==> src/rtl/instr_fetch_sequencer_pkg.sv <==
// Shared types and constants for the byte-wise instruction fetch sequencer.
package instr_fetch_sequencer_pkg;

  localparam int unsigned IR_BYTES = 4;
  localparam int unsigned PC_STEP  = 4;
  localparam int unsigned TAG_W    = 2;

  localparam logic [IR_BYTES-1:0] BE_NONE = 4'b0000;
  localparam logic [IR_BYTES-1:0] BE_B0   = 4'b0001;
  localparam logic [IR_BYTES-1:0] BE_B1   = 4'b0010;
  localparam logic [IR_BYTES-1:0] BE_B2   = 4'b0100;
  localparam logic [IR_BYTES-1:0] BE_B3   = 4'b1000;

  typedef enum logic [1:0] {
    ST_IDLE,
    ST_ISSUE,
    ST_DRAIN,
    ST_DONE
  } state_e;

  // Byte index to one-hot IR byte enable.
  function automatic logic [IR_BYTES-1:0] byte_en(input logic [TAG_W-1:0] tag);
    case (tag)
      2'd0:    return BE_B0;
      2'd1:    return BE_B1;
      2'd2:    return BE_B2;
      default: return BE_B3;
    endcase
  endfunction

endpackage

==> src/rtl/instr_fetch_sequencer_if.sv <==
// Fetch request / memory / IR handshake bundle between main control and the sequencer.
interface instr_fetch_sequencer_if #(
  parameter int unsigned ADDR_W = 8
) ();

  logic              start;
  logic [ADDR_W-1:0] pcIn;
  logic [ADDR_W-1:0] memAddr;
  logic              memRead;
  logic [3:0]        irEn;
  logic              busy;
  logic              done;
  logic              pcWrite;
  logic [ADDR_W-1:0] pcNext;

  modport master (
    output start, pcIn,
    input  memAddr, memRead, irEn, busy, done, pcWrite, pcNext
  );

  modport slave (
    input  start, pcIn,
    output memAddr, memRead, irEn, busy, done, pcWrite, pcNext
  );

endinterface

==> src/rtl/instr_fetch_sequencer_fetch_tag_pipe.sv <==
// Delays each issued byte tag by the memory latency and decodes it into the IR byte enable.
module instr_fetch_sequencer_fetch_tag_pipe
  import instr_fetch_sequencer_pkg::*;
#(
  parameter int unsigned MEM_LAT = 1
) (
  input  logic                clock,
  input  logic                resetn,
  input  logic                i_valid,
  input  logic [TAG_W-1:0]    i_tag,
  output logic [IR_BYTES-1:0] o_ir_en
);

  logic             w_valid;
  logic [TAG_W-1:0] w_tag;

  generate
    if (MEM_LAT == 0) begin : g_bypass
      logic w_unused_clk;
      assign w_unused_clk = clock ^ resetn;
      assign w_valid      = i_valid;
      assign w_tag        = i_tag;
    end else begin : g_pipe
      logic [MEM_LAT-1:0] r_valid;
      logic [TAG_W-1:0]   r_tag [MEM_LAT];

      always_ff @(posedge clock) begin
        if (!resetn) begin
          r_valid <= '0;
          for (int i = 0; i < int'(MEM_LAT); i++) r_tag[i] <= '0;
        end else begin
          r_valid[0] <= i_valid;
          r_tag[0]   <= i_tag;
          for (int i = 1; i < int'(MEM_LAT); i++) begin
            r_valid[i] <= r_valid[i-1];
            r_tag[i]   <= r_tag[i-1];
          end
        end
      end

      assign w_valid = r_valid[MEM_LAT-1];
      assign w_tag   = r_tag[MEM_LAT-1];
    end
  endgenerate

  assign o_ir_en = w_valid ? byte_en(w_tag) : BE_NONE;

endmodule

==> src/rtl/instr_fetch_sequencer.sv <==
// Sequences four byte reads at pc..pc+3, steers each returning byte into the IR and posts pc+4.
module instr_fetch_sequencer
  import instr_fetch_sequencer_pkg::*;
#(
  parameter int unsigned ADDR_W  = 8,
  parameter int unsigned MEM_LAT = 1
) (
  input logic                    clock,
  input logic                    resetn,
  instr_fetch_sequencer_if.slave bus
);

  localparam int unsigned DRAIN_LAST = (MEM_LAT > 0) ? MEM_LAT - 1 : 0;

  state_e              r_state;
  logic [ADDR_W-1:0]   r_base;
  logic [ADDR_W-1:0]   r_mem_addr;
  logic [ADDR_W-1:0]   r_pc_next;
  logic [TAG_W-1:0]    r_issue_cnt;
  logic [1:0]          r_drain_cnt;
  logic                r_mem_read;
  logic                r_busy;
  logic                r_done;
  logic                r_pc_write;
  logic [IR_BYTES-1:0] w_ir_en;

  // r_issue_cnt always holds the byte index of the address currently on memAddr.
  always_ff @(posedge clock) begin
    if (!resetn) begin
      r_state     <= ST_IDLE;
      r_base      <= '0;
      r_mem_addr  <= '0;
      r_pc_next   <= '0;
      r_issue_cnt <= '0;
      r_drain_cnt <= '0;
      r_mem_read  <= 1'b0;
      r_busy      <= 1'b0;
      r_done      <= 1'b0;
      r_pc_write  <= 1'b0;
    end else begin
      r_done     <= 1'b0;
      r_pc_write <= 1'b0;
      case (r_state)
        ST_IDLE: begin
          if (bus.start) begin
            r_state     <= ST_ISSUE;
            r_base      <= bus.pcIn;
            r_mem_addr  <= bus.pcIn;
            r_mem_read  <= 1'b1;
            r_issue_cnt <= '0;
            r_busy      <= 1'b1;
          end
        end
        ST_ISSUE: begin
          if (r_issue_cnt == TAG_W'(IR_BYTES - 1)) begin
            r_mem_read <= 1'b0;
            if (MEM_LAT > 0) begin
              r_state     <= ST_DRAIN;
              r_drain_cnt <= 2'(DRAIN_LAST);
            end else begin
              r_state    <= ST_DONE;
              r_done     <= 1'b1;
              r_pc_write <= 1'b1;
              r_pc_next  <= r_base + ADDR_W'(PC_STEP);
            end
          end else begin
            r_issue_cnt <= r_issue_cnt + TAG_W'(1);
            r_mem_addr  <= r_base + ADDR_W'(r_issue_cnt) + ADDR_W'(1);
          end
        end
        ST_DRAIN: begin
          if (r_drain_cnt == 2'd0) begin
            r_state    <= ST_DONE;
            r_done     <= 1'b1;
            r_pc_write <= 1'b1;
            r_pc_next  <= r_base + ADDR_W'(PC_STEP);
          end else begin
            r_drain_cnt <= r_drain_cnt - 2'd1;
          end
        end
        ST_DONE: begin
          r_state <= ST_IDLE;
          r_busy  <= 1'b0;
        end
        default: r_state <= ST_IDLE;
      endcase
    end
  end

  instr_fetch_sequencer_fetch_tag_pipe #(
    .MEM_LAT (MEM_LAT)
  ) u_tag_pipe (
    .clock   (clock),
    .resetn  (resetn),
    .i_valid (r_mem_read),
    .i_tag   (r_issue_cnt),
    .o_ir_en (w_ir_en)
  );

  assign bus.memAddr = r_mem_addr;
  assign bus.memRead = r_mem_read;
  assign bus.irEn    = w_ir_en;
  assign bus.busy    = r_busy;
  assign bus.done    = r_done;
  assign bus.pcWrite = r_pc_write;
  assign bus.pcNext  = r_pc_next;

endmodule

==> src/flat_wrapper.sv <==
// flat-port wrapper written by rule: the top's interface ports become plain ports
module instr_fetch_sequencer_flat import instr_fetch_sequencer_pkg::*;
#(
  parameter int unsigned ADDR_W  = 8,
  parameter int unsigned MEM_LAT = 1
)
  (clock, resetn, bus_start, bus_pcIn, bus_memAddr, bus_memRead, bus_irEn, bus_busy, bus_done, bus_pcWrite, bus_pcNext);
  instr_fetch_sequencer_if #(.ADDR_W(ADDR_W)) bus_i ();
  input logic clock;
  input logic resetn;
  input wire logic [$bits(bus_i.start)-1:0] bus_start;
  input wire logic [$bits(bus_i.pcIn)-1:0] bus_pcIn;
  output wire logic [$bits(bus_i.memAddr)-1:0] bus_memAddr;
  output wire logic [$bits(bus_i.memRead)-1:0] bus_memRead;
  output wire logic [$bits(bus_i.irEn)-1:0] bus_irEn;
  output wire logic [$bits(bus_i.busy)-1:0] bus_busy;
  output wire logic [$bits(bus_i.done)-1:0] bus_done;
  output wire logic [$bits(bus_i.pcWrite)-1:0] bus_pcWrite;
  output wire logic [$bits(bus_i.pcNext)-1:0] bus_pcNext;
  assign bus_i.start = bus_start;
  assign bus_i.pcIn = bus_pcIn;
  assign bus_memAddr = bus_i.memAddr;
  assign bus_memRead = bus_i.memRead;
  assign bus_irEn = bus_i.irEn;
  assign bus_busy = bus_i.busy;
  assign bus_done = bus_i.done;
  assign bus_pcWrite = bus_i.pcWrite;
  assign bus_pcNext = bus_i.pcNext;
  instr_fetch_sequencer #(.ADDR_W(ADDR_W), .MEM_LAT(MEM_LAT)) u_core (.clock(clock), .resetn(resetn), .bus(bus_i));
endmodule
==> config.mk <==
export PLATFORM = asap7
export DESIGN_NAME = instr_fetch_sequencer_flat
export DESIGN_NICKNAME = d
export VERILOG_FILES = /design/src/rtl/instr_fetch_sequencer_pkg.sv /design/src/rtl/instr_fetch_sequencer_if.sv /design/src/rtl/instr_fetch_sequencer_fetch_tag_pipe.sv /design/src/rtl/instr_fetch_sequencer.sv /design/src/flat_wrapper.sv
export SDC_FILE = /design/constraint.sdc
export NUM_CORES = 1
export LEC_CHECK = 0
export BUFFER_PORTS_ARGS = -buffer_cell BUFx2_ASAP7_75t_R
export CORE_AREA = 1 1 9.3 9.5
export CORNER = TC
export DETAILED_ROUTE_END_ITERATION = 7
export DIE_AREA = 0 0 10.3 10.5
export PLACE_DENSITY = 0.71
export RECOVER_POWER = 50
export SYNTH_ARGS = -nofsm -noshare
export SYNTH_HDL_FRONTEND = slang
export SYNTH_SLANG_ARGS = --single-unit
==> constraint.sdc <==
# times in ps, capacitances in fF
create_clock -name clock -period 600 [get_ports clock]
set_clock_uncertainty 10 [all_clocks]
set_input_delay 60 -clock clock [delete_from_list [all_inputs] [get_ports clock]]
set_output_delay 60 -clock clock [all_outputs]
set_load 2 [all_outputs]
# ---- Word level (Yosys, flattened, before mapping)
# Memories as Yosys holds them, arrays and structs flattened.
# Cells that the tools add are included.
dict set report totals {
  regBits 34
  mem_bits_rw 2
  input_bits 11
  out_inout_bits 24
  elab_cells 66
  memories 1
}
dict set report classes {
  add_sub_neg 5
  n_eq_ne 11
  mux 24
  reduce_logical 15
}
# memory words width read_ports rd_ports_with_merged_regs wr line
set mem_list {}
lappend mem_list {u_core.u_tag_pipe.g_pipe.r_tag 1 2 1 0 1 instr_fetch_sequencer_fetch_tag_pipe.sv:25} ;# logic [TAG_W-1:0] r_tag [MEM_LAT];
# cell n
set ops {}
lappend ops {{$mux W2} 8}
lappend ops {{$mux W8} 2}
lappend ops {{$pmux W8 S2} 1}
lappend ops {{$pmux W4 S3} 1}
lappend ops {{$reduce_and A3 Y1} 4}
lappend ops {{$add A8 B1 Y8 const B} 1}
lappend ops {{$add A8 B2 Y8} 1}
lappend ops {{$add A8 B3 Y8 const B} 1}
lappend ops {{$eq A2 B2 Y1 const B} 4}
lappend ops {{$pmux W2 S2} 2}
lappend ops {{$pmux W2 S4} 1}
lappend ops {{$reduce_and A2 Y1} 4}
lappend ops {{$logic_not A2 Y1} 3}
lappend ops {{$mux W1} 6}
lappend ops {{$ne A2 B2 Y1 const B} 3}
lappend ops {{$reduce_bool A2 Y1} 3}
lappend ops {{$eq A2 B1 Y1 const B} 2}
lappend ops {{$mux W4} 1}
lappend ops {{$ne A2 B1 Y1 const B} 2}
lappend ops {{$pmux W1 S2} 2}
lappend ops {{$add A2 B1 Y2 const B} 1}
lappend ops {{$reduce_or A2 Y1} 1}
lappend ops {{$sub A2 B1 Y2 const B} 1}

# ---- Depth between registers and ports, before layout
# Gate-level depths: netlist of the first run.
dict set report logic_depth {
  ltp_word 4
  ltp_mapped 7
  ltp_nobuf 6
}

# ---- By module
# A second synthesis of the first run with hierarchy kept.
dict set report hier_totals {
  cells_unflattened 206
  area_unflattened_um2 26.317
}
# mod n_inst cells_per_inst area_each_um2 seq_area_each_um2
set modules_own_cells {}
lappend modules_own_cells {instr_fetch_sequencer 1 192 24.596 9.623}
lappend modules_own_cells {instr_fetch_sequencer_fetch_tag_pipe 1 14 1.720 0.875}

# ---- Worst setup path after synthesis of the first run
# Ideal clock, no wire load.
dict set report synth_timing {
  kind {register -> register}
  start {register u_core.r_issue_cnt[1]}
  end {register u_core.r_mem_addr[7] (netlist: u_core.bus.memAddr[7])}
  setup_time_ps 21.2
  arrival_ps 281.0
  t_required_ps 568.8
  path_slack_ps 287.8
  path_stages_with_launch 8
  path_buffers 1
  period_less_slack_ps 312.2
  path_cell_list {DFFHQNx1 > BUFx2 > INVx1 > FAx1 > OR5x1 > OR4x1 > AND4x1 > AOI211x1}
}
dict set report synth_via {
  elab_chain_cells 4
  word_cells_on_any_way 7
  cone_classes {add/sub: 2; eq/ne: 2; mux: 2; reduce/logical: 1}
}
# item line
set synth_lines {}
lappend synth_lines {{from (decl)} instr_fetch_sequencer.sv:19} ;# logic [TAG_W-1:0] r_issue_cnt;
lappend synth_lines {{from (signal assigned)} instr_fetch_sequencer.sv:67} ;# r_issue_cnt <= r_issue_cnt + TAG_W'(1);
lappend synth_lines {{$add A8 B2 Y8} instr_fetch_sequencer.sv:68} ;# r_mem_addr <= r_base + ADDR_W'(r_issue_cnt) + ADDR_W'(1);
lappend synth_lines {{$add A8 B1 Y8} instr_fetch_sequencer.sv:68}
lappend synth_lines {{$mux W8} instr_fetch_sequencer.sv:55} ;# if (r_issue_cnt == TAG_W'(IR_BYTES - 1)) begin
lappend synth_lines {{$pmux W8 S2} instr_fetch_sequencer.sv:43} ;# case (r_state)
lappend synth_lines {{to (signal assigned)} instr_fetch_sequencer.sv:48} ;# r_mem_addr <= bus.pcIn;
lappend synth_lines {{to (signal assigned)} instr_fetch_sequencer.sv:68}
lappend synth_lines {{to (decl)} instr_fetch_sequencer.sv:17} ;# logic [ADDR_W-1:0] r_mem_addr;
# Parallel ways exist; a longest one is shown, timed or not. The select of a mux whose other input is x is not followed.
# A chain may end at the register's enable or synchronous reset.

# ---- Final worst setup path of the first run
dict set report layout_timing {
  start {register u_core.r_issue_cnt[0]}
  end {register u_core.r_mem_addr[6] (netlist: u_core.bus.memAddr[6])}
}
# Same word-level chain as after synthesis.

==> results of run 1 <==
## cell families (layout without fill, tap and decap cells)
| kind of cell | Yosys count | in the layout | share of synthesized area [%] |
|---|---|---|---|
| AO/OA/AOI/OAI | 53 | 53 | 23.0 |
| flip-flops | 36 | 36 | 39.4 |
| AND/OR/NAND/NOR | 65 | 65 | 22.1 |
| XOR/XNOR | 6 | 6 | 3.67 |
| buffers and inverters | 50 | 75 | 11.0 |
| adder cells (fa/ha/maj) | 1 | 1 | 0.766 |
## through the flow
step	instance area (sq um)	worst slack (ps)	instances	utilization, %	total power, W
floorplan	26.6	288	211	-	0.000108
detailed placement	29.5	258	290	42.6	0.000111
finish	30.5	254	298	44.1	0.000166
CTS	30.5	254	298	44.1	0.000167
global route	30.5	242	298	44.1	0.000170
global placement	29.5	263	290	42.6	0.000111
## metal layers
metal | vias up | track usage [%]
M1 | 744 | -
M2 | 930 | 12.9
M3 | 97 | 9.15
M4 | 17 | 2.31
M5 | 0 | 1.72
M6 | 0 | 0
M7 | - | 0
## cells in the final DEF (no fill, tap or decap)
cell / Yosys / final
XNOR2x2_ASAP7_75t_R: 4 / 4
NOR2x1_ASAP7_75t_R: 5 / 5
OAI21x1_ASAP7_75t_R: 6 / 6
XNOR2x1_ASAP7_75t_R: 1 / 1
AND2x2_ASAP7_75t_R: 10 / 10
OR4x1_ASAP7_75t_R: 3 / 3
NOR3x1_ASAP7_75t_R: 1 / 1
DFFHQNx1_ASAP7_75t_R: 36 / 36
INVx1_ASAP7_75t_R: 32 / 33
BUFx10_ASAP7_75t_R: 0 / 1
OR2x2_ASAP7_75t_R: 1 / 1
BUFx24_ASAP7_75t_R: 0 / 1
XOR2x2_ASAP7_75t_R: 1 / 1
AND4x1_ASAP7_75t_R: 4 / 4
AOI21x1_ASAP7_75t_R: 1 / 1
OA21x2_ASAP7_75t_R: 7 / 7
AO21x1_ASAP7_75t_R: 10 / 10
BUFx2_ASAP7_75t_R: 9 / 39
AND3x1_ASAP7_75t_R: 12 / 12
OAI22x1_ASAP7_75t_R: 2 / 2
FAx1_ASAP7_75t_R: 1 / 1
OR3x1_ASAP7_75t_R: 5 / 5
OA211x2_ASAP7_75t_R: 23 / 23
AOI211x1_ASAP7_75t_R: 3 / 3
OR5x1_ASAP7_75t_R: 1 / 1
NAND2x1_ASAP7_75t_R: 23 / 23
INVx3_ASAP7_75t_R: 0 / 1
AO211x2_ASAP7_75t_R: 1 / 1
## registers in the layout (all words and copies together) (netlist names)
register / cells
u_core.u_tag_pipe.g_pipe.r_tag: 2
u_core.r_issue_cnt: 2
u_core.bus.pcNext: 8
u_core.bus.done: 1
u_core.bus.memRead: 1
u_core.r_drain_cnt: 2
u_core.r_state: 2
u_core.u_tag_pipe.g_pipe.r_valid: 1
u_core.r_base: 8
u_core.bus.busy: 1
u_core.bus.memAddr: 8
## worst max-delay path: cells and delay by family (launching register included)
| kind | cells | cell delay [ps] |
|---|---|---|
| fa+ha+maj | 1 | 48 |
| flops | 1 | 92 |
| compound gates | 2 | 49 |
| simple gates | 2 | 106 |
| xor+xnor | 1 | 28 |
## worst max path at each step
stage / to / slack, ps / startpoint / cells after the start
after floorplan: u_core.bus.memAddr[7]$_SDFFE_PN0P_ / 288 / u_core.r_issue_cnt[1]$_SDFFE_PN0P_ / 7
after global placement: u_core.bus.memAddr[7]$_SDFFE_PN0P_ / 263 / u_core.r_issue_cnt[0]$_SDFFE_PN0P_ / 6
after detailed placement: u_core.bus.memAddr[6]$_SDFFE_PN0P_ / 258 / u_core.r_issue_cnt[0]$_SDFFE_PN0P_ / 6
after CTS: u_core.bus.memAddr[6]$_SDFFE_PN0P_ / 254 / u_core.r_issue_cnt[0]$_SDFFE_PN0P_ / 6
after global routing: u_core.bus.memAddr[6]$_SDFFE_PN0P_ / 242 / u_core.r_issue_cnt[0]$_SDFFE_PN0P_ / 6
final: u_core.bus.memAddr[6]$_SDFFE_PN0P_ / 254 / u_core.r_issue_cnt[0]$_SDFFE_PN0P_ / 6
## cell type report
cell class	count	share of cell area [%]
Timing Repair Buffer	34	8.12
Inverter	33	4.73
Tap cell	62	5.92
Multi-Input combinational cell	125	43.3
Sequential cell	36	34.4
Clock buffer	7	3.30
Clock inverter	1	0.239
## report_power, final
part	internal (W)	switching [W]	leakage, nW
combinational	0.0000139	0.0000127	16.5
sequential	0.0000757	0.00000607	8.05
clock	0.0000326	0.0000252	1.44
total	0.000122	0.0000440	25.9
==> results.toml, run 1 <==
[die]
die_h_microns = 10.5
floorplan.io_pins = 35
std_cell_rows = 31
die_w_microns = 10.3
die_area_sq_um = 108
initial_core_util_pct = 38.5
core_region_area_sq_um = 69.2

[synthesis]
synth_top_cell_by_area = "DFFHQNx1_ASAP7_75t_R"
yosys.cell_types.count = 28
syn_inst = 211
post_synth_arst_share_pct = 0
synth-warning-count = 1
mappedNetlistNets = 223
ys_ff_latch = 36
syn_avg_cell_area_sq_um = 0.126
synthTopCellsByArea = "DFFHQNx1_ASAP7_75t_R (39%), OA211x2_ASAP7_75t_R (10%), NAND2x1_ASAP7_75t_R (7.6%)"
synth_seq_area_share_pct = 39.4
post-synth-top-count-cell = "DFFHQNx1_ASAP7_75t_R"
yosys-top-cells-count = "DFFHQNx1_ASAP7_75t_R (36), INVx1_ASAP7_75t_R (32), NAND2x1_ASAP7_75t_R (23), OA211x2_ASAP7_75t_R (23), AND3x1_ASAP7_75t_R (12)"
postSynth.topFlopCell = "DFFHQNx1_ASAP7_75t_R"
synth.cell_area_sq_um = 26.6
netlist.area_leader.share_pct = 39.4

[route]
detailroute.wirelength.m4_microns = 39
highest_layer = "M5"
remaining_drc_errors = 0
detail_route.iter0.violations = 52
wl_per_cell_microns = 1.52
routed-wl-m3_microns = 188
m2Wirelength_microns = 210
first_pass_iters = 3
dr_total_vias = 1788
post_drt_via_cell_ratio = 6.00
route.antenna.remaining_nets = 0
routed_wirelength_microns = 453

[outcome]
outcome = "complete, no violations"

[hold_path]
hold_path_depth = 2
worstHoldStart = "bus_pcIn[1]"
holdCritPathClass = "in2reg"
end_point_of_the_most_critical_hold_path = "u_core.r_base[1]$_SDFFE_PN0P_"

[sta]
timing.fmax_mhz = 2890
rsz_0062_raised_after_global_routing = "false"
final.period_utilization_pct = 57.6
timing_worst_slew_pin_value_ps = 138
maxSlewHeadroom_pct = 56.8
timing_max_transition_violations_final = 0
post_route_worst_hold_slack_ps = 24.0
setup_total_negative_slack_ps = 0
setup_viol_count_final = 0
min_period_ps = 346
finalHoldViolCount = 0

[setup_path]
capture_point_of_the_worst_reg_to_reg_path = "u_core.bus.memAddr[6]$_SDFFE_PN0P_"
worst-setup-path-type = "reg2reg"
worst_setup_path_end_kind = "flip-flop"
worstPathArrival_ps = 377
cp.required_ps = 632
rr_startpoint = "u_core.r_issue_cnt[0]$_SDFFE_PN0P_"
crit_path_start_kind = "flip-flop"
critical-path-slowest-cell = "DFFHQNx1_ASAP7_75t_R"
cp_cell_sequence = "NAND2x1, FAx1, OR5x1, XNOR2x1, OA211x2, AOI211x1"
reg2reg_setup_slack_ps = 254
worst_r2r_path_depth = 6
highest_net_fanout_along_the_worst_path = 9
slowest_delay_ps = 92

[clock_network]
ctsLongestPathBuffers = 2
cts_setup_buffers = 0
cts.reportedPaths.clkPinSlew_ps = 38
cts_tree = "done"
cts_num_sinks = 36
cts_resized = 0
clock_buffer_count_from_cts = 5
depth_of_the_cts_h_tree = 2
clk-insertion-delay-late_ps = 54
hold_fix_buffers_cts = 0
cts.root.buffer_cell = "BUFx2_ASAP7_75t_R"

[power_and_ir_drop]
vdd_ir_drop_max_v = 0.00116
static-leakage-power_nw = 25.9
pwr_density_cell_mw_per_mm2 = 5450

[global_route]
global_route_wire_length_before_repair_microns = 755
first_global_vias = 1650
grt_start_max_net_pins = 34
grt_remaining_overflow = 0
grt_usage_pct = 5.31

[placement]
hpwlAfterDp_microns = 330
place.gp.congestion = 0.509
numPortBuffers = 34

[final_layout]
num_antenna_cells = 0
fillCellCount = 364
multiInputGateArea_sq_um = 13.2
final_layout_size_suffix_gt1_share_pct = 37.7
area.sequential_sq_um = 10.5
synthesis_to_finish_area_growth_pct = 14.6
final_net_count = 247

[flow_run]
max_cap_violations = 0
Power figures use the tool's default switching activity.
==> run 2: changes to the inputs <==
==> constraint.sdc (replaced) <==
# times in ps, capacitances in fF
create_clock -name clock -period 355 [get_ports clock]
set_clock_uncertainty 10 [all_clocks]
set_input_delay 35.5 -clock clock [delete_from_list [all_inputs] [get_ports clock]]
set_output_delay 35.5 -clock clock [all_outputs]
set_load 2 [all_outputs]
==> run 2 against run 1 <==
Effect of this change: first-iteration DRC count is 21% lower; cell count is 4.0% higher; combinational power is 85% higher; fmax is 15% higher; setup slack worse by 200 ps; core utilization is 1.1 points higher; flip-flop and latch count stayed put; highest routed layer unchanged; non-clock buffer count is 12 higher; global-route usage is 0.13 points higher.
==> results.toml, run 2 (synthesis gave the netlist of run 1 again) <==
[placement]
placedCellCount = 295
hpwlAfterDp_microns = 336
place.gp.congestion = 0.512
numPortBuffers = 34

[setup_path]
worst-setup-path-type = "reg2reg"
crit_path_start_kind = "flip-flop"
cp_cell_sequence = "NAND2x1, FAx1, OR5x1, XNOR2x1, OA211x2, AOI211x1"
critical-path-slowest-cell = "DFFHQNx1_ASAP7_75t_R"
worst_setup_path_end_kind = "flip-flop"
worstPathArrival_ps = 328
cp.required_ps = 383
highest_net_fanout_along_the_worst_path = 4
slowest_delay_ps = 75

[final_layout]
final_net_count = 259
num_antenna_cells = 0
layout_common_cells = "BUFx2_ASAP7_75t_R (48), DFFHQNx1_ASAP7_75t_R (36), INVx1_ASAP7_75t_R (32)"
final_layout_size_suffix_gt1_share_pct = 41.1
final_core_util_pct = 45.2
post_layout_nonfiller_instances = 310
synthesis_to_finish_area_growth_pct = 17.3
fillCellCount = 376
mostFrequentLayoutCell = "BUFx2_ASAP7_75t_R"

[power_and_ir_drop]
static-leakage-power_nw = 26.9
vdd_ir_drop_max_v = 0.00153
combinationalPowerShare_pct = 18.3
swShare_pct = 26.8
power_frac_clock_pct = 30.9
power.switching_w = 0.0000718
p_int_w = 0.000196
pwr_density_cell_mw_per_mm2 = 8580
seq_power_share_pct = 50.8

[sta]
min_period_ps = 300
final.period_utilization_pct = 84.6
setup_viol_count_final = 0
timing_max_transition_violations_final = 0
maxSlewHeadroom_pct = 57.7
setup_total_negative_slack_ps = 0
timing.fmax_mhz = 3330
timing_worst_slew_pin_value_ps = 135
rsz_0062_raised_after_global_routing = "false"
finalHoldViolCount = 0

[global_route]
global_route_wire_length_before_repair_microns = 767
grt_usage_pct = 5.44
grt_start_max_net_pins = 34
grt_remaining_overflow = 0
first_global_vias = 1676

[die]
die_area_sq_um = 108
std_cell_rows = 31
initial_core_util_pct = 38.5
die_w_microns = 10.3
die_h_microns = 10.5
floorplan.io_pins = 35
core_region_area_sq_um = 69.2

[clock_network]
cts_tree = "done"
cts_setup_buffers = 0
cts_num_sinks = 36
depth_of_the_cts_h_tree = 2
cts.reportedPaths.clkPinSlew_ps = 33
hold_fix_buffers_cts = 0
clock_buffer_count_from_cts = 5
clk-insertion-delay-late_ps = 52
cts_resized = 0
ctsLongestPathBuffers = 2
cts.root.buffer_cell = "BUFx2_ASAP7_75t_R"

[route]
routed_wirelength_microns = 454
wl_per_cell_microns = 1.46
dr_total_vias = 1843
detail_route.iter0.violations = 41
first_pass_iters = 2
route.antenna.remaining_nets = 0
post_drt_via_cell_ratio = 5.95
remaining_drc_errors = 0

[outcome]
outcome = "complete, no violations"

[hold_path]
holdCritPathClass = "in2reg"

[flow_run]
max_cap_violations = 0
[run 2: cell count changes in the layout (fill, tap and decap cells not counted), sizes merged]
| cell | previous run | this run |
|---|---|---|
| BUF | 41 | 54 |
| INV | 34 | 33 |
[run 2: final timing paths]
kind,slack [ps],from,depth (start not counted),to
worst max-delay path,55,u_core.r_base[0]$_SDFFE_PN0P_,6,u_core.bus.memAddr[6]$_SDFFE_PN0P_
worst min-delay path,3,bus_pcIn[5],2,u_core.r_base[5]$_SDFFE_PN0P_
worst max register to register,55,u_core.r_base[0]$_SDFFE_PN0P_,6,u_core.bus.memAddr[6]$_SDFFE_PN0P_
worst min register to register,49,u_core.bus.memAddr[6]$_SDFFE_PN0P_,1,u_core.bus.memAddr[6]$_SDFFE_PN0P_
[run 2: power by group through the flow]
stage / logic [W] / clock network [W] / registers (W)
after CTS: 0.0000484 / 0.0000838 / 0.000136
after global placement: 0.0000480 / 0 / 0.000142
after global routing: 0.0000521 / 0.0000877 / 0.000137
final: 0.0000491 / 0.0000827 / 0.000136
after detailed placement: 0.0000480 / 0 / 0.000142
after floorplan: 0.0000446 / 0 / 0.000137
[run 2: metrics by stage]
stage | total power [W] | hold WS [ps] | setup slack [ps] | instance area, sq um
after CTS | 0.000269 | 0.173 | 55.1 | 30.8
final | 0.000268 | 3.12 | 54.6 | 31.3
after global routing | 0.000277 | 0.0222 | 46.3 | 31.3
after floorplan | 0.000182 | 33.5 | 42.8 | 26.6
after global placement | 0.000190 | 49.1 | 67.0 | 29.9
after detailed placement | 0.000190 | 48.0 | 62.8 | 29.9
[run 2: area by class of cell]
class / count / area, sq um / share of cell area, %
repair buffers: 46 / 3.40 / 10.9
clock buffers: 8 / 0.889 / 2.85
well taps: 62 / 1.81 / 5.78
inverters: 33 / 1.46 / 4.66
multi-input cells: 125 / 13.2 / 42.3
flip-flops and latches: 36 / 10.5 / 33.6
[run 2: routing by layer]
metal,vias up,global-route usage (%),wire length (microns)
M4,19,1.91,37
M7,-,0,0
M6,0,0,0
M2,969,13.3,210
M1,767,-,-
M3,88,9.41,190
M5,0,2.07,16
[run 2: worst max-delay path, delay by kind of cell (launching register included)]
| kind | cells | cell delay, ps |
|---|---|---|
| flops | 1 | 75 |
| simple gates | 2 | 97 |
| xor+xnor | 1 | 30 |
| compound gates | 2 | 48 |
| fa+ha+maj | 1 | 24 |
==> run 3: changes to the inputs <==
--- a/config.mk
+++ b/config.mk
@@ -5,12 +5,13 @@
 export SDC_FILE = /design/constraint.sdc
 export NUM_CORES = 1
 export LEC_CHECK = 0
+export ABC_AREA = 1
 export BUFFER_PORTS_ARGS = -buffer_cell BUFx2_ASAP7_75t_R
 export CORE_AREA = 1 1 9.3 9.5
 export CORNER = TC
 export DETAILED_ROUTE_END_ITERATION = 7
 export DIE_AREA = 0 0 10.3 10.5
-export PLACE_DENSITY = 0.71
+export PLACE_DENSITY = 0.7
 export RECOVER_POWER = 50
 export SYNTH_ARGS = -nofsm -noshare
 export SYNTH_HDL_FRONTEND = slang
==> constraint.sdc (replaced) <==
# times in ps, capacitances in fF
create_clock -name clock -period 280 [get_ports clock]
set_clock_uncertainty 10 [all_clocks]
set_input_delay 28 -clock clock [delete_from_list [all_inputs] [get_ports clock]]
set_output_delay 28 -clock clock [all_outputs]
set_load 2 [all_outputs]
==> run 3 against run 2 <==
Effect of this change: count of clock-buffer cells in the layout stayed put; routed wire length is 3.1% higher; critical path depth is 1 higher; area after synthesis shrank 0.55%; core utilization rose by 0.76 points; synthesized cell count is 1.9% higher; setup slack got worse by 37 ps; fmax up 14%; global-route usage rose by 0.30 points; largest cell class unchanged.
==> results.toml, run 3 <==
[outcome]
outcome = "complete, no violations"

[route]
first_pass_iters = 3
detail_route.iter0.violations = 29
post_drt_via_cell_ratio = 5.59
dr_total_vias = 1828
routed_wirelength_microns = 468
wl_per_cell_microns = 1.43
remaining_drc_errors = 0
route.antenna.remaining_nets = 0

[clock_network]
ctsLongestPathBuffers = 2
clock_buffer_count_from_cts = 5
cts.root.buffer_cell = "BUFx2_ASAP7_75t_R"
clk-insertion-delay-late_ps = 53
cts_num_sinks = 36
cts_setup_buffers = 0
cts.reportedPaths.clkPinSlew_ps = 34
cts_tree = "done"
hold_fix_buffers_cts = 8
depth_of_the_cts_h_tree = 2
cts_resized = 0

[final_layout]
num_antenna_cells = 0
mostFrequentLayoutCell = "BUFx2_ASAP7_75t_R"
final_layout_size_suffix_gt1_share_pct = 42.6
layout_common_cells = "BUFx2_ASAP7_75t_R (52), INVx1_ASAP7_75t_R (41), OA21x2_ASAP7_75t_R (38)"
synthesis_to_finish_area_growth_pct = 20.0
post_route_cell_area_sq_um = 31.8
fillCellCount = 405
final_net_count = 276

[placement]
place.gp.congestion = 0.534
placed_area_sq_um = 30.7
numPortBuffers = 34
hpwlAfterDp_microns = 366

[setup_path]
crit_path_start_kind = "flip-flop"
worstPathArrival_ps = 294
rr_startpoint = "u_core.r_state[0]$_SDFFE_PN0P_"
worst_r2r_path_depth = 7
highest_net_fanout_along_the_worst_path = 6
reg2reg_setup_slack_ps = 18
worst_setup_path_end_kind = "flip-flop"
capture_point_of_the_worst_reg_to_reg_path = "u_core.bus.pcNext[2]$_SDFFE_PN0P_"
worst-setup-path-type = "reg2reg"
cp.required_ps = 312

[synthesis]
synth_seq_area_share_pct = 39.6
mappedNetlistNets = 227
synthTopCellsByArea = "DFFHQNx1_ASAP7_75t_R (40%), OA21x2_ASAP7_75t_R (15%), INVx1_ASAP7_75t_R (6.6%)"
synth_top_cell_by_area = "DFFHQNx1_ASAP7_75t_R"
yosys.cell_types.count = 28
post-synth-top-count-cell = "INVx1_ASAP7_75t_R"
synth-warning-count = 1
syn_inst = 215
synth.cell_area_sq_um = 26.5
yosys-top-cells-count = "INVx1_ASAP7_75t_R (40), OA21x2_ASAP7_75t_R (38), DFFHQNx1_ASAP7_75t_R (36), NAND2x1_ASAP7_75t_R (16)"
ys_ff_latch = 36
post_synth_arst_share_pct = 0
postSynth.topFlopCell = "DFFHQNx1_ASAP7_75t_R"
netlist.area_leader.share_pct = 39.6
syn_avg_cell_area_sq_um = 0.123

[power_and_ir_drop]
p_int_w = 0.000263
vdd_ir_drop_max_v = 0.00227
combinationalPowerShare_pct = 30.3
power_frac_clock_pct = 21.1
static-leakage-power_nw = 27.2
seq_power_share_pct = 48.7
total_power_w = 0.000386
power.switching_w = 0.000122
swShare_pct = 31.7
pwr_density_cell_mw_per_mm2 = 12100

[sta]
final.period_utilization_pct = 93.7
rsz_0062_raised_after_global_routing = "false"
setup_viol_count_final = 0
timing.fmax_mhz = 3810
timing_worst_slew_pin_value_ps = 99.8
finalHoldViolCount = 0
min_period_ps = 262
timing_max_transition_violations_final = 0
maxSlewHeadroom_pct = 68.8

[hold_path]
end_point_of_the_most_critical_hold_path = "u_core.bus.memAddr[7]$_SDFFE_PN0P_"
hold_path_depth = 4
holdCritPathClass = "in2reg"
worstHoldStart = "bus_pcIn[7]"

[die]
initial_core_util_pct = 38.3
core_region_area_sq_um = 69.2
floorplan.io_pins = 35
die_area_sq_um = 108
die_w_microns = 10.3
std_cell_rows = 31
die_h_microns = 10.5

[global_route]
grt_start_max_net_pins = 25
global_route_wire_length_before_repair_microns = 800
first_global_vias = 1901
grt_remaining_overflow = 0
grt_usage_pct = 5.74

[flow_run]
max_cap_violations = 0
-- run 3: cell count changes in the layout (fill, tap and decap cells not counted), sizes merged, moves of 5 or more --
cell,before,now
INV,33,43
AND2,10,2
BUF,54,59
OA211,23,3
NOR2,5,16
AOI21,1,13
NAND2,23,17
OA21,7,38
-- run 3: layout make-up --
class	count	area [sq um]	share of cell area [%]
Timing Repair Buffer	51	3.81	12.0
Multi-Input combinational cell	127	13.1	41.3
Clock buffer	8	0.627	1.97
Sequential cell	36	10.5	33.0
Inverter	43	1.92	6.06
Tap cell	62	1.81	5.69
-- run 3: metal layers --
| layer | routed length [microns] | share of wire, % | vias up | track usage [%] |
|---|---|---|---|---|
| M1 | - | - | 780 | - |
| M7 | 0 | 0 | - | 0 |
| M4 | 27 | 5.8 | 23 | 2.09 |
| M2 | 197 | 42 | 957 | 12.2 |
| M5 | 13 | 2.8 | 0 | 2.03 |
| M6 | 0 | 0 | 0 | 0 |
| M3 | 229 | 49 | 68 | 11.6 |
-- run 3: worst max-delay path, cell delays in order, from the launching register on --
cell                  delay [ps]
DFFHQNx1_ASAP7_75t_R          71
INVx3_ASAP7_75t_R             16
NOR2x1_ASAP7_75t_R            26
INVx1_ASAP7_75t_R             22
NOR2x1_ASAP7_75t_R            30
BUFx3_ASAP7_75t_R             31
OA21x2_ASAP7_75t_R            24
OA21x2_ASAP7_75t_R            21
-- run 3: power by group through the flow --
stage | sequential (W) | combinational (W) | clock (W)
floorplan | 0.000193 | 0.0000947 | 0
detailed placement | 0.000195 | 0.000117 | 0
finish | 0.000188 | 0.000117 | 0.0000813
global placement | 0.000195 | 0.000116 | 0
CTS | 0.000188 | 0.000119 | 0.0000822
global route | 0.000189 | 0.000123 | 0.0000868
-- run 3: cell families after synthesis --
kind of cell | after synthesis | synth area share [%]
xor+xnor | 5 | 3.03
fa+ha+maj | 1 | 0.771
flops | 36 | 39.6
buf+inv | 52 | 10.4
simple gates | 50 | 18.2
compound gates | 71 | 28.0
-- run 3: how the worst max path moves through the flow --
stage               depth (start not counted)                               start                                  to
floorplan                                   8  u_core.r_issue_cnt[0]$_SDFFE_PN0P_  u_core.bus.memAddr[4]$_SDFFE_PN0P_
finish                                      7      u_core.r_state[0]$_SDFFE_PN0P_   u_core.bus.pcNext[2]$_SDFFE_PN0P_
global placement                            4      u_core.r_state[1]$_SDFFE_PN0P_  u_core.bus.memAddr[6]$_SDFFE_PN0P_
CTS                                         4      u_core.r_state[1]$_SDFFE_PN0P_  u_core.bus.memAddr[1]$_SDFFE_PN0P_
global route                                7  u_core.r_issue_cnt[0]$_SDFFE_PN0P_  u_core.bus.memAddr[2]$_SDFFE_PN0P_
detailed placement                          4      u_core.r_state[1]$_SDFFE_PN0P_  u_core.bus.memAddr[5]$_SDFFE_PN0P_
-- run 3: through the flow --
step           util (%)  cells  TNS (ps)  setup slack (ps)  hold WS (ps)
6_report           46.0    327         0              17.5          2.72
5_1_grt            46.0    327         0              7.46        0.0332
4_1_cts            46.1    326         0              22.2          1.58
3_5_place_dp       44.3    310         0              22.7          44.3
3_3_place_gp       44.3    310         0              29.4          44.8
2_1_floorplan         -    215    -0.949            -0.949          26.6
